==> src/rtl/serial_adder_if.sv <==
// serial_adder_if: operand and result valid/ready handshakes of the bit-serial adder
interface serial_adder_if #(parameter int WIDTH = 8);
  logic             in_valid;
  logic             in_ready;
  logic [WIDTH-1:0] a;
  logic [WIDTH-1:0] b;
  logic             cin;
  logic             out_valid;
  logic             out_ready;
  logic [WIDTH-1:0] sum;
  logic             cout;
  logic             busy;
  modport master (output in_valid, a, b, cin, out_ready, input in_ready, out_valid, sum, cout, busy);
  modport slave  (input in_valid, a, b, cin, out_ready, output in_ready, out_valid, sum, cout, busy);
endinterface

==> src/rtl/serial_adder.sv <==
// serial_adder: one full-adder cell and a registered carry add two WIDTH-bit operands LSB-first
module serial_adder #(
  parameter int WIDTH = 8
) (
  input logic          clk,
  input logic          rst,
  serial_adder_if.slave io
);
  localparam int CW = $clog2(WIDTH);
  localparam logic [CW-1:0] LAST = CW'(WIDTH - 1);
  localparam logic [1:0] IDLE = 2'd0;
  localparam logic [1:0] ADD  = 2'd1;
  localparam logic [1:0] DONE = 2'd2;
  logic [1:0]       state_q, state_d;
  logic [WIDTH-1:0] a_sr_q, a_sr_d, b_sr_q, b_sr_d, sum_sr_q, sum_sr_d;
  logic             carry_q, carry_d, out_valid_q, out_valid_d;
  logic [CW-1:0]    cnt_q, cnt_d;
  logic             s, c_next;
  assign s      = a_sr_q[0] ^ b_sr_q[0] ^ carry_q;
  assign c_next = (a_sr_q[0] & b_sr_q[0]) | (b_sr_q[0] & carry_q) | (carry_q & a_sr_q[0]);
  always_comb begin
    state_d     = state_q;
    a_sr_d      = a_sr_q;
    b_sr_d      = b_sr_q;
    sum_sr_d    = sum_sr_q;
    carry_d     = carry_q;
    cnt_d       = cnt_q;
    out_valid_d = out_valid_q;
    if (state_q == IDLE && io.in_valid) begin
      a_sr_d  = io.a;
      b_sr_d  = io.b;
      carry_d = io.cin;
      cnt_d   = '0;
      state_d = ADD;
    end else if (state_q == ADD) begin
      sum_sr_d = {s, sum_sr_q[WIDTH-1:1]};
      a_sr_d   = a_sr_q >> 1;
      b_sr_d   = b_sr_q >> 1;
      carry_d  = c_next;
      cnt_d    = cnt_q + 1'b1;
      state_d     = (cnt_q == LAST) ? DONE : ADD;
      out_valid_d = (cnt_q == LAST);
    end else if (state_q == DONE && io.out_ready) begin
      state_d     = IDLE;
      out_valid_d = 1'b0;
    end
  end
  always_ff @(posedge clk or posedge rst) begin
    if (rst) begin
      state_q     <= IDLE;
      a_sr_q      <= '0;
      b_sr_q      <= '0;
      sum_sr_q    <= '0;
      carry_q     <= 1'b0;
      cnt_q       <= '0;
      out_valid_q <= 1'b0;
    end else begin
      state_q     <= state_d;
      a_sr_q      <= a_sr_d;
      b_sr_q      <= b_sr_d;
      sum_sr_q    <= sum_sr_d;
      carry_q     <= carry_d;
      cnt_q       <= cnt_d;
      out_valid_q <= out_valid_d;
    end
  end
  // sum and cout come straight from the shift register and carry flop, so they hold through DONE
  assign io.sum       = sum_sr_q;
  assign io.cout      = carry_q;
  assign io.out_valid = out_valid_q;
  assign io.in_ready  = (state_q == IDLE) && !rst;
  assign io.busy      = (state_q != IDLE);
endmodule

==> src/flat_wrapper.sv <==
// flat-port wrapper written by rule: the top's interface ports become plain ports
module serial_adder_flat 
#(
  parameter int WIDTH = 8
)
  (clk, rst, io_in_valid, io_a, io_b, io_cin, io_out_ready, io_in_ready, io_out_valid, io_sum, io_cout, io_busy);
  serial_adder_if #(.WIDTH(WIDTH)) io_i ();
  input logic clk;
  input logic rst;
  input wire logic [$bits(io_i.in_valid)-1:0] io_in_valid;
  input wire logic [$bits(io_i.a)-1:0] io_a;
  input wire logic [$bits(io_i.b)-1:0] io_b;
  input wire logic [$bits(io_i.cin)-1:0] io_cin;
  input wire logic [$bits(io_i.out_ready)-1:0] io_out_ready;
  output wire logic [$bits(io_i.in_ready)-1:0] io_in_ready;
  output wire logic [$bits(io_i.out_valid)-1:0] io_out_valid;
  output wire logic [$bits(io_i.sum)-1:0] io_sum;
  output wire logic [$bits(io_i.cout)-1:0] io_cout;
  output wire logic [$bits(io_i.busy)-1:0] io_busy;
  assign io_i.in_valid = io_in_valid;
  assign io_i.a = io_a;
  assign io_i.b = io_b;
  assign io_i.cin = io_cin;
  assign io_i.out_ready = io_out_ready;
  assign io_in_ready = io_i.in_ready;
  assign io_out_valid = io_i.out_valid;
  assign io_sum = io_i.sum;
  assign io_cout = io_i.cout;
  assign io_busy = io_i.busy;
  serial_adder #(.WIDTH(WIDTH)) u_core (.clk(clk), .rst(rst), .io(io_i));
endmodule
==> config.mk <==
export PLATFORM = asap7
export DESIGN_NAME = serial_adder_flat
export DESIGN_NICKNAME = d
export VERILOG_FILES = /design/src/rtl/serial_adder_if.sv /design/src/rtl/serial_adder.sv /design/src/flat_wrapper.sv
export SDC_FILE = /design/constraint.sdc
export NUM_CORES = 1
export LEC_CHECK = 0
export BUFFER_PORTS_ARGS = -buffer_cell BUFx2_ASAP7_75t_R
export CORE_MARGIN = 1.2
export CORE_UTILIZATION = 48
export CORNER = BC
export DETAILED_ROUTE_END_ITERATION = 8
export GPL_TIMING_DRIVEN = 1
export PLACE_DENSITY = 0.85
export SKIP_CTS_REPAIR_TIMING = 1
export SYNTH_ARGS = -nofsm -noshare
export SYNTH_HDL_FRONTEND = slang
export SYNTH_SLANG_ARGS = --single-unit
==> constraint.sdc <==
# times in ps, capacitances in fF
create_clock -name clk -period 150 [get_ports clk]
set_input_delay 0 -clock clk [delete_from_list [all_inputs] [get_ports clk]]
set_output_delay 0 -clock clk [all_outputs]
set_load 2 [all_outputs]
==> reports/metrics.yaml, run 1 <==
drv_cap: 0
cts_tree: "done"
ys_ff_latch: 31
setup_viol: 0
syn_inst: 131
cp_data_arrival_time_ps: 172
wl_per_cell_um: 1.49
tightest_slew_ps: 70.5
io_buffers: 32
final_hold_viol_count: 0
dr_wl_m4_um: 59
netlist_area_um2: 21.2
p_leak_nw: 14.7
post-place-cells: 240
viasPerCell: 5.74
initialDrtViolationCount: 63
clockBufferDepth: 2
synth_cell_type_count: 22
critPathRequiredTime_ps: 174
stdcell_area_um2: 31.0
grt_use_total: 0.0607
crit_type: "reg2reg"
cts_buffers: 5
clkSinkCount: 31
grt_max_degree: 32
die_area_um2: 81.7
post-route-period-util: 0.989
power_per_cell_area_nw_per_um2: 55100
ant_nets: 0
place_area_um2: 26.0
yosysSeqAreaShare: 0.555
slew_violations: 0
fin_tns_setup_ps: 0
num_rows: 24
finalNetCount: 275
relSlewSlack: 0.780
ir_worst_vdd_mv: 12.0
fp.dieH_um: 9.04
m3_length_um: 239
hold_path_class: "in2reg"
gr-total-overflow: 0
insertion_delay_ps: 36
drc: 0
diodes: 0
design.core.area_um2: 42.7
avgSynthCellArea_um2: 0.161
start_util: 0.496
drive_gt1_frac: 0.512
path_clk_slew_ps: 21
fmax_mhz: 6740
end_kind: "flop"
vias: 1732
fin_cells: 302
finish.utilization: 0.725
reg2regPathDepth: 6
area_growth_pct: 46.4
status: "finished, final reports clean"
min_period_ps: 148
grt_pass1_vias: 1417
place_congestion: 0.476
dr.pass1.iters: 3
rsz0062_at_grt: "yes"
ioPinCount: 33
dp_hpwl_um: 269
clock-root-buffer: "BUFx2"
totalPowerFinal_mw: 1.71
wl_um: 451
crit_fanout: 8
die_w_um: 9.04
wl_m2_um: 137
holdPathStages: 4
htree_levels: 2
ys_warn_count: 1
grt_pass1_wl_um: 608
cp-start-kind: "flop"
skew_ps: 2.71
==> cells in the mapped netlist (all sizes together) <==
cell        n  area, µm²
AOI22       1      0.146
NAND2       2      0.175
TIEHI       1     0.0437
NOR2        2      0.175
OA21       10       1.02
AND4        1      0.102
BUF         7      0.831
OAI21       2      0.233
AO222      14       2.45
AND3        4      0.467
AO22        2      0.262
FA          1      0.204
DFFASRHQN  31       11.8
AND2        1      0.146
OR3         8      0.700
INV        33       1.49
OR2         3      0.262
AO21        8      0.700
==> worst paths after layout <==
check	slack [ps]	start	to
hold / removal	2	io_cin	u_core.io.cout$_DFFE_PP0P_
setup reg to reg	2	u_core.state_q[0]$_DFFE_PP0P_	u_core.cnt_q[2]$_DFFE_PP0P_
max in group asynchronous	119	rst	u_core.a_sr_q[4]$_DFFE_PP0P_
setup / recovery	2	u_core.state_q[0]$_DFFE_PP0P_	u_core.cnt_q[2]$_DFFE_PP0P_
hold reg to reg	49	u_core.b_sr_q[4]$_DFFE_PP0P_	u_core.b_sr_q[4]$_DFFE_PP0P_
min in group asynchronous	9	rst	u_core.state_q[1]$_DFFE_PP0P_
==> cell usage in the layout, fill, tap and decap left out, drive strengths merged <==
| cell type | Yosys | layout |
|---|---|---|
| AO222 | 14 | 14 |
| AO22 | 2 | 2 |
| OR2 | 3 | 3 |
| OAI21 | 2 | 2 |
| TIEHI | 1 | 31 |
| FA | 1 | 1 |
| BUF | 7 | 99 |
| AND2 | 1 | 2 |
| OA21 | 10 | 10 |
| NAND2 | 2 | 2 |
| AO21 | 8 | 8 |
| OR3 | 8 | 8 |
| AND4 | 1 | 1 |
| INV | 33 | 33 |
| AOI22 | 1 | 1 |
| AND3 | 4 | 4 |
| DFFASRHQN | 31 | 31 |
| NOR2 | 2 | 2 |
==> layer usage <==
metal | GRT usage | part of all wire
M5 | 0.0281 | 0.031
M2 | 0.123 | 0.30
M7 | 0 | 0
M3 | 0.114 | 0.53
M6 | 0 | 0
M4 | 0.0336 | 0.13
==> worst max-delay path, stage by stage, from the launching register on <==
cell and delay, ps:
DFFASRHQNx1 48, BUFx3 18, INVx4 8, OAI21x1 13
BUFx3 20, AO21x1 14, AO21x1 13
==> cells by family (layout without fill, tap and decap cells) <==
kind of cell / Yosys count / count (layout) / share of synthesized area
buffers and inverters: 40 / 132 / 0.110
DFF: 31 / 31 / 0.555
adders and majority gates: 1 / 1 / 0.00965
and+or+nand+nor: 21 / 22 / 0.0958
other: 1 / 31 / 0.00207
AOI/OAI and AO/OA: 37 / 37 / 0.227
==> cell type report <==
type / count / area, µm²
flip-flops and latches: 31 / 11.8
fillers: 184 / 11.7
multi-input cells: 60 / 7.22
repair buffers: 91 / 6.97
inverters: 33 / 1.49
well taps: 48 / 1.40
tie cells: 31 / 1.36
clock buffers: 8 / 0.787
==> stage by stage <==
| stage | hold slack [ps] | worst slack [ps] |
|---|---|---|
| 2_1_floorplan | 1.95 | 5.28 |
| 3_3_place_gp | 14.5 | 7.07 |
| 3_5_place_dp | 14.3 | 5.33 |
| 4_1_cts | -26.9 | -6.94 |
| 5_1_grt | 0.767 | -1.47 |
| 6_report | 1.58 | 1.66 |
==> sequential cells by signal, indices dropped and copies added, names as in the netlist <==
signal,flops
u_core.state_q,2
u_core.cnt_q,3
u_core.a_sr_q,8
u_core.b_sr_q,8
u_core.io.sum,8
u_core.io.out_valid,1
u_core.io.cout,1
==> power by group <==
group	internal [mW]	switching, mW
registers	0.491	0.0587
clock network	0.113	0.101
logic	0.496	0.448
total	1.10	0.608
No activity file was read; power rests on OpenSTA's default activity.
==> run 2: changes to the inputs <==
--- a/config.mk
+++ b/config.mk
@@ -12,6 +12,7 @@
 export DETAILED_ROUTE_END_ITERATION = 8
 export GPL_TIMING_DRIVEN = 1
 export PLACE_DENSITY = 0.85
+export RECOVER_POWER = 25
 export SKIP_CTS_REPAIR_TIMING = 1
 export SYNTH_ARGS = -nofsm -noshare
 export SYNTH_HDL_FRONTEND = slang
==> run 2 against run 1 <==
  * Fmax stayed put
  * Register-to-register slack is essentially flat
  * Largest cell class unchanged
  * Die area is the same
  * Critical endpoint unchanged
==> reports/metrics.yaml, run 2 (synthesized netlist as in run 1, its figures left out) <==
status: "finished, final reports clean"  # unchanged
vias: 1732  # unchanged
m3_length_um: 239  # unchanged
cp_data_arrival_time_ps: 172  # about the same
power_per_cell_area_nw_per_um2: 55200  # was 55,100 nW/µm²
critPathRequiredTime_ps: 174  # about the same
initialDrtViolationCount: 63  # unchanged
insertion_delay_ps: 36  # about the same
holdWs_ps: 1.58  # unchanged
finalNetCount: 275  # unchanged
clkSinkCount: 31  # unchanged
reg2reg_setup_slack_ps: 2  # about the same
mostFrequentLayoutCells: "87 x BUFx2, 32 x INVx1, 31 x DFFASRHQNx1, 31 x TIEHIx1, 14 x AO222x2"  # was 86 x BUFx2, 32 x INVx1, 31 x DFFASRHQNx1, 31 x TIEHIx1, 14 x AO222x2
num_rows: 24  # unchanged
cts_buffers: 5  # unchanged
relSlewSlack: 0.690  # was 0.780
clock-root-buffer: "BUFx2"  # unchanged
grt_pass1_vias: 1417  # unchanged
die_area_um2: 81.7  # unchanged
wl_per_cell_um: 1.49  # unchanged
holdPathStages: 4  # unchanged
viasPerCell: 5.74  # unchanged
path_clk_slew_ps: 21  # about the same
seq_area_um2: 11.8  # unchanged
htree_levels: 2  # unchanged
totalPowerFinal_mw: 1.71  # about the same
ioPinCount: 33  # unchanged
fp.dieH_um: 9.04  # unchanged
use_m3: 0.114  # unchanged
post-route-period-util: 0.989  # unchanged
cp-start-kind: "flop"  # unchanged
grt_pass1_wl_um: 608  # unchanged
io_buffers: 32  # unchanged
rsz0062_at_grt: "yes"  # unchanged
diodes: 0  # unchanged
stdcell_area_um2: 31.0  # about the same
ant_nets: 0  # unchanged
end_kind: "flop"  # unchanged
slew_violations: 0  # unchanged
design.core.area_um2: 42.7  # unchanged
m2_usage: 0.123  # unchanged
crit_type: "reg2reg"  # unchanged
mostFrequentLayoutCell: "BUFx2"  # unchanged
start_util: 0.496  # unchanged
final_hold_viol_count: 0  # unchanged
r2r_start: "u_core.state_q[0]$_DFFE_PP0P_"  # unchanged
place_congestion: 0.476  # unchanged
setup_ws_ps: 1.66  # unchanged
holdCritStartpoint: "io_cin"  # unchanged
fmax_mhz: 6740  # unchanged
hold_path_class: "in2reg"  # unchanged
min_period_ps: 148  # unchanged
place_area_um2: 26.0  # unchanged
drive_gt1_frac: 0.512  # unchanged
min_to: "u_core.io.cout$_DFFE_PP0P_"  # unchanged
tightest_slew_ps: 99.2  # was 70.5 ps
die_w_um: 9.04  # unchanged
crit_fanout: 8  # unchanged
p_leak_nw: 14.7  # about the same
cts_tree: "done"  # unchanged
skew_ps: 2.71  # unchanged
finish.utilization: 0.725  # about the same
dp_hpwl_um: 269  # unchanged
fillCellCount: 185  # was 184
grt_use_total: 0.0607  # unchanged
grt_max_degree: 32  # unchanged
ir_worst_vdd_mv: 12.0  # about the same
dr_wl_m4_um: 59  # unchanged
setup_viol: 0  # unchanged
wl_m2_um: 137  # unchanged
place_ws_ps: 5.33  # unchanged
multi_input_area_um2: 7.22  # unchanged
worstReg2RegEnd: "u_core.cnt_q[2]$_DFFE_PP0P_"  # unchanged
area_growth_pct: 46.3  # was 46.4%
reg2regPathDepth: 6  # unchanged
dr.pass1.iters: 3  # unchanged
wl_um: 451  # unchanged
gr-total-overflow: 0  # unchanged
clockBufferDepth: 2  # unchanged
drc: 0  # unchanged
gr-usage-m4: 0.0336  # unchanged
drv_cap: 0  # unchanged
top_usage_layer: "M2"  # unchanged
==> run 2: changes by cell type in the layout (fill, tap and decap cells not counted) <==
cell,previous run,this run
BUFx2,86,87
BUFx3,8,7
==> run 2: stage by stage <==
stage / setup TNS [ps] / std cells
6_report: 0 / 302
5_1_grt: -7.05 / 302
4_1_cts: -8.09 / 248
3_5_place_dp: 0 / 240
3_3_place_gp: 0 / 240
2_1_floorplan: 0 / 161
==> run 2: worst max-delay path: stages, from the launching register on <==
cell,delay [ps]
DFFASRHQNx1,48
BUFx3,18
INVx4,8
OAI21x1,13
BUFx3,20
AO21x1,14
AO21x1,13
==> run 2: metal layers <==
metal  share of wire  vias up
M1                 -      659
M2              0.30      909
M3              0.53      140
M4              0.13       24
M5             0.031        0
M6                 0        0
M7                 0        -
==> run 2: final cells by class <==
cell class                 instances  area share
clock buffer                       8      0.0254
inverter                          33      0.0480
multi-input combinational         60       0.233
sequential                        31       0.380
tap                               48      0.0452
tie                               31      0.0438
timing repair buffer              91       0.225
==> run 2: power breakdown <==
group / switching [mW] / internal (mW)
sequential: 0.0587 / 0.491
combinational: 0.448 / 0.496
clock: 0.101 / 0.113
total: 0.608 / 1.10
==> run 2: how the worst max path moves through the flow <==
stage / start / end / slack (ps) / cells after the start
4_1_cts: u_core.state_q[0]$_DFFE_PP0P_ / io_in_ready / -7 / 4
5_1_grt: u_core.state_q[0]$_DFFE_PP0P_ / u_core.b_sr_q[2]$_DFFE_PP0P_ / -1 / 5
3_3_place_gp: u_core.state_q[1]$_DFFE_PP0P_ / u_core.a_sr_q[6]$_DFFE_PP0P_ / 7 / 3
6_report: u_core.state_q[0]$_DFFE_PP0P_ / u_core.cnt_q[2]$_DFFE_PP0P_ / 2 / 6
2_1_floorplan: u_core.state_q[0]$_DFFE_PP0P_ / u_core.io.out_valid$_DFFE_PP0P_ / 5 / 5
3_5_place_dp: u_core.state_q[1]$_DFFE_PP0P_ / u_core.a_sr_q[6]$_DFFE_PP0P_ / 5 / 3
==> run 3: changes to the inputs <==
--- a/config.mk
+++ b/config.mk
@@ -5,15 +5,17 @@
 export SDC_FILE = /design/constraint.sdc
 export NUM_CORES = 1
 export LEC_CHECK = 0
+export ABC_AREA = 1
 export BUFFER_PORTS_ARGS = -buffer_cell BUFx2_ASAP7_75t_R
 export CORE_MARGIN = 1.2
 export CORE_UTILIZATION = 48
 export CORNER = BC
 export DETAILED_ROUTE_END_ITERATION = 8
 export GPL_TIMING_DRIVEN = 1
-export PLACE_DENSITY = 0.85
+export PLACE_DENSITY = 0.84
 export RECOVER_POWER = 25
 export SKIP_CTS_REPAIR_TIMING = 1
+export SLEW_MARGIN = 30
 export SYNTH_ARGS = -nofsm -noshare
 export SYNTH_HDL_FRONTEND = slang
 export SYNTH_SLANG_ARGS = --single-unit
==> run 3 against run 2 <==
  * The run now ends with negative setup slack unresolved
  * Critical path depth is the same
  * Fmax shrank 5.3%
  * Non-clock buffer count grew 14
  * Synthesized cell count grew 35%
  * Final cell count grew 21%
  * Worst hold slack gained 2.2 ps
  * Synthesized area grew 23%
  * Largest cell class unchanged
  * Highest routed layer unchanged
==> reports/metrics.yaml, run 3 <==
gr-total-overflow: 0  # unchanged
area_growth_pct: 42.0  # was 46.3%
synthFlopType: "DFFASRHQNx1"  # unchanged
ys_ff_latch: 31  # unchanged
place_congestion: 0.526  # was 0.476
reg2reg_setup_slack_ps: -7  # was 2 ps
io_buffers: 32  # unchanged
netlist_area_um2: 26.0  # was 21.2 µm²
vias: 1912  # was 1,732
place_area_um2: 31.6  # was 26.0 µm²
num_rows: 26  # was 24
wl_per_cell_um: 1.30  # was 1.49 µm
clockBufferDepth: 2  # unchanged
post-route-period-util: 1.04  # was 0.989
stdcell_area_um2: 37.0  # was 31.0 µm²
hold_path_class: "in2reg"  # unchanged
setup_viol: 17  # was 0
fmax_mhz: 6390  # was 6740 MHz
p_leak_nw: 20.5  # was 14.7 nW
final_hold_viol_count: 0  # unchanged
synthTopCellsByArea: "DFFASRHQNx1 45%, NOR3x1 9.9%, NAND2x1 9.7%, AOI21x1 7.2%, INVx1 5.4%"  # was DFFASRHQNx1 56%, AO222x2 12%, INVx1 6.6%, OA21x2 4.8%, AO21x1 3.3%
design.core.area_um2: 51.2  # was 42.7 µm²
crit_fanout: 10  # was 8
diodes: 0  # unchanged
seq_area_um2: 11.8  # unchanged
mostFrequentLayoutCell: "BUFx2"  # unchanged
drc: 0  # unchanged
crit_type: "reg2reg"  # unchanged
fp.dieH_um: 9.76  # was 9.04 µm
cp_slowest_cell: "DFFASRHQNx1"  # unchanged
die_area_um2: 95.3  # was 81.7 µm²
htree_levels: 2  # unchanged
synth_most_common_cell: "INVx1"  # unchanged
cts_buffers: 5  # unchanged
setup_ws_ps: -6.61  # was 1.66 ps
dp_hpwl_um: 325  # was 269 µm
dr.pass1.iters: 2  # was 3
grt_pass1_wl_um: 707  # was 608 µm
reg2regPathDepth: 6  # unchanged
ioPinCount: 33  # unchanged
avgSynthCellArea_um2: 0.147  # was 0.161 µm²
crit_chain: "NAND2x2 -> BUFx6f -> NOR2x2 -> BUFx6f -> AOI21x1 -> NAND2x2"  # was BUFx3 -> INVx4 -> OAI21x1 -> BUFx3 -> AO21x1 -> AO21x1
syn_inst: 177  # was 131
grt_max_degree: 32  # unchanged
relSlewSlack: 0.680  # was 0.690
power_per_cell_area_nw_per_um2: 14800  # was 55,200 nW/µm²
ir_worst_vdd_mv: 5.69  # was 12.0 mV
path_clk_slew_ps: 23  # was 21 ps
tightest_slew_ps: 102  # was 99.2 ps
synth_top_area_frac: 0.452  # was 0.555
cp_data_arrival_time_ps: 190  # was 172 ps
finalNetCount: 333  # was 275
critPathMaxStageDelay_ps: 64  # was 48 ps
drv_cap: 0  # unchanged
holdPathStages: 5  # was 4
die_w_um: 9.76  # was 9.04 µm
grt_pass1_vias: 1609  # was 1,417
min_period_ps: 157  # was 148 ps
cp_top_family: "flip-flops"  # unchanged
post-place-cells: 296  # was 240
fin_tns_setup_ps: -61.2  # was 0 ps
path_buf_inv: 2  # was 3
start_util: 0.509  # was 0.496
yosysSeqAreaShare: 0.452  # was 0.555
ant_nets: 0  # unchanged
synth_common_cells: "32 x INVx1, 31 x DFFASRHQNx1, 29 x NAND2x1"  # was 32 x INVx1, 31 x DFFASRHQNx1, 14 x AO222x2
async_reset_ff_frac: 1.00  # unchanged
finish.utilization: 0.722  # was 0.725
place_ws_ps: 3.52  # was 5.33 ps
r2r_start: "u_core.state_q[0]$_DFFE_PP0P_"  # unchanged
violations: "negative setup slack"
synth_cell_type_count: 23  # was 22
ys_warn_count: 1  # unchanged
clkSinkCount: 31  # unchanged
holdCritStartpoint: "io_in_valid"  # was io_cin
viasPerCell: 5.25  # was 5.74
slew_violations: 0  # unchanged
drive_gt1_frac: 0.410  # was 0.512
fin_cells: 364  # was 302
cts_tree: "done"  # unchanged
cp-start-kind: "flop"  # unchanged
wl_um: 472  # was 451 µm
critPathRequiredTime_ps: 184  # was 174 ps
skew_ps: 3.20  # was 2.71 ps
clock-root-buffer: "BUFx2"  # unchanged
grt_use_total: 0.0572  # was 0.0607
insertion_delay_ps: 37  # was 36 ps
fillCellCount: 247  # was 185
rsz0062_at_grt: "yes"  # unchanged
synth_top_cell_by_area: "DFFASRHQNx1"  # unchanged
initialDrtViolationCount: 17  # was 63
end_kind: "flop"  # unchanged
mostFrequentLayoutCells: "94 x BUFx2, 32 x INVx1, 31 x DFFASRHQNx1, 31 x TIEHIx1, 28 x NAND2x1"  # was 87 x BUFx2, 32 x INVx1, 31 x DFFASRHQNx1, 31 x TIEHIx1, 14 x AO222x2
status: "finished, violations left"  # was finished, final reports clean
multi_input_area_um2: 11.8  # was 7.22 µm²
worstReg2RegEnd: "u_core.a_sr_q[0]$_DFFE_PP0P_"  # was u_core.cnt_q[2]$_DFFE_PP0P_
min_to: "u_core.b_sr_q[4]$_DFFE_PP0P_"  # was u_core.io.cout$_DFFE_PP0P_
[run 3: cell type report]
type,count,area share
flip-flops and latches,31,0.318
repair buffers,105,0.221
well taps,52,0.0410
tie cells,31,0.0367
clock buffers,7,0.0209
clock inverters,1,0.00197
multi-input cells,103,0.318
inverters,34,0.0422
[run 3: how the worst max path moves through the flow]
stage | start | endpoint | depth (start not counted)
6_report | u_core.state_q[0]$_DFFE_PP0P_ | u_core.a_sr_q[0]$_DFFE_PP0P_ | 6
5_1_grt | u_core.state_q[0]$_DFFE_PP0P_ | u_core.a_sr_q[2]$_DFFE_PP0P_ | 6
4_1_cts | u_core.state_q[1]$_DFFE_PP0P_ | io_in_ready | 3
2_1_floorplan | u_core.state_q[0]$_DFFE_PP0P_ | u_core.io.cout$_DFFE_PP0P_ | 6
3_3_place_gp | u_core.state_q[0]$_DFFE_PP0P_ | u_core.cnt_q[0]$_DFFE_PP0P_ | 5
3_5_place_dp | u_core.state_q[0]$_DFFE_PP0P_ | u_core.cnt_q[0]$_DFFE_PP0P_ | 5
[run 3: cell families (layout without fill, tap and decap cells)]
group                      Yosys count  after routing  synth area share
and+or+nand+nor                     67             67             0.290
buffers and inverters               42            147            0.0975
AOI/OAI and AO/OA                   34             34             0.145
DFF                                 31             31             0.452
adders and majority gates            1              1           0.00784
other                                1             31           0.00168
xor gates and xnor gates             1              1           0.00616
[run 3: metrics by stage]
step | total power, mW | hold WS (ps)
finish | 0.548 | 3.79
CTS | 0.517 | -29.9
floorplan | 0.270 | -0.513
detailed placement | 0.289 | 12.5
global placement | 0.289 | 11.9
global route | 0.565 | 3.41
[run 3: power by group]
group / switching [mW] / internal (mW) / leakage, nW
logic: 0.0424 / 0.0455 / 16.4
clock network: 0.110 / 0.123 / 0.647
registers: 0.00599 / 0.221 / 3.46
total: 0.159 / 0.389 / 20.5
[run 3: worst register-to-register path, stage by stage, from the launching register on]
cell	delay, ps
DFFASRHQNx1	64
NAND2x2	22
BUFx6f	17
NOR2x2	8
BUFx6f	18
AOI21x1	18
NAND2x2	7
[run 3: routing by layer]
metal	routed length [µm]	global-route usage	share of wire
M3	244	0.110	0.52
M6	0	0	0
M4	37	0.0268	0.078
M7	0	0	0
M2	171	0.121	0.36
M5	18	0.0222	0.038
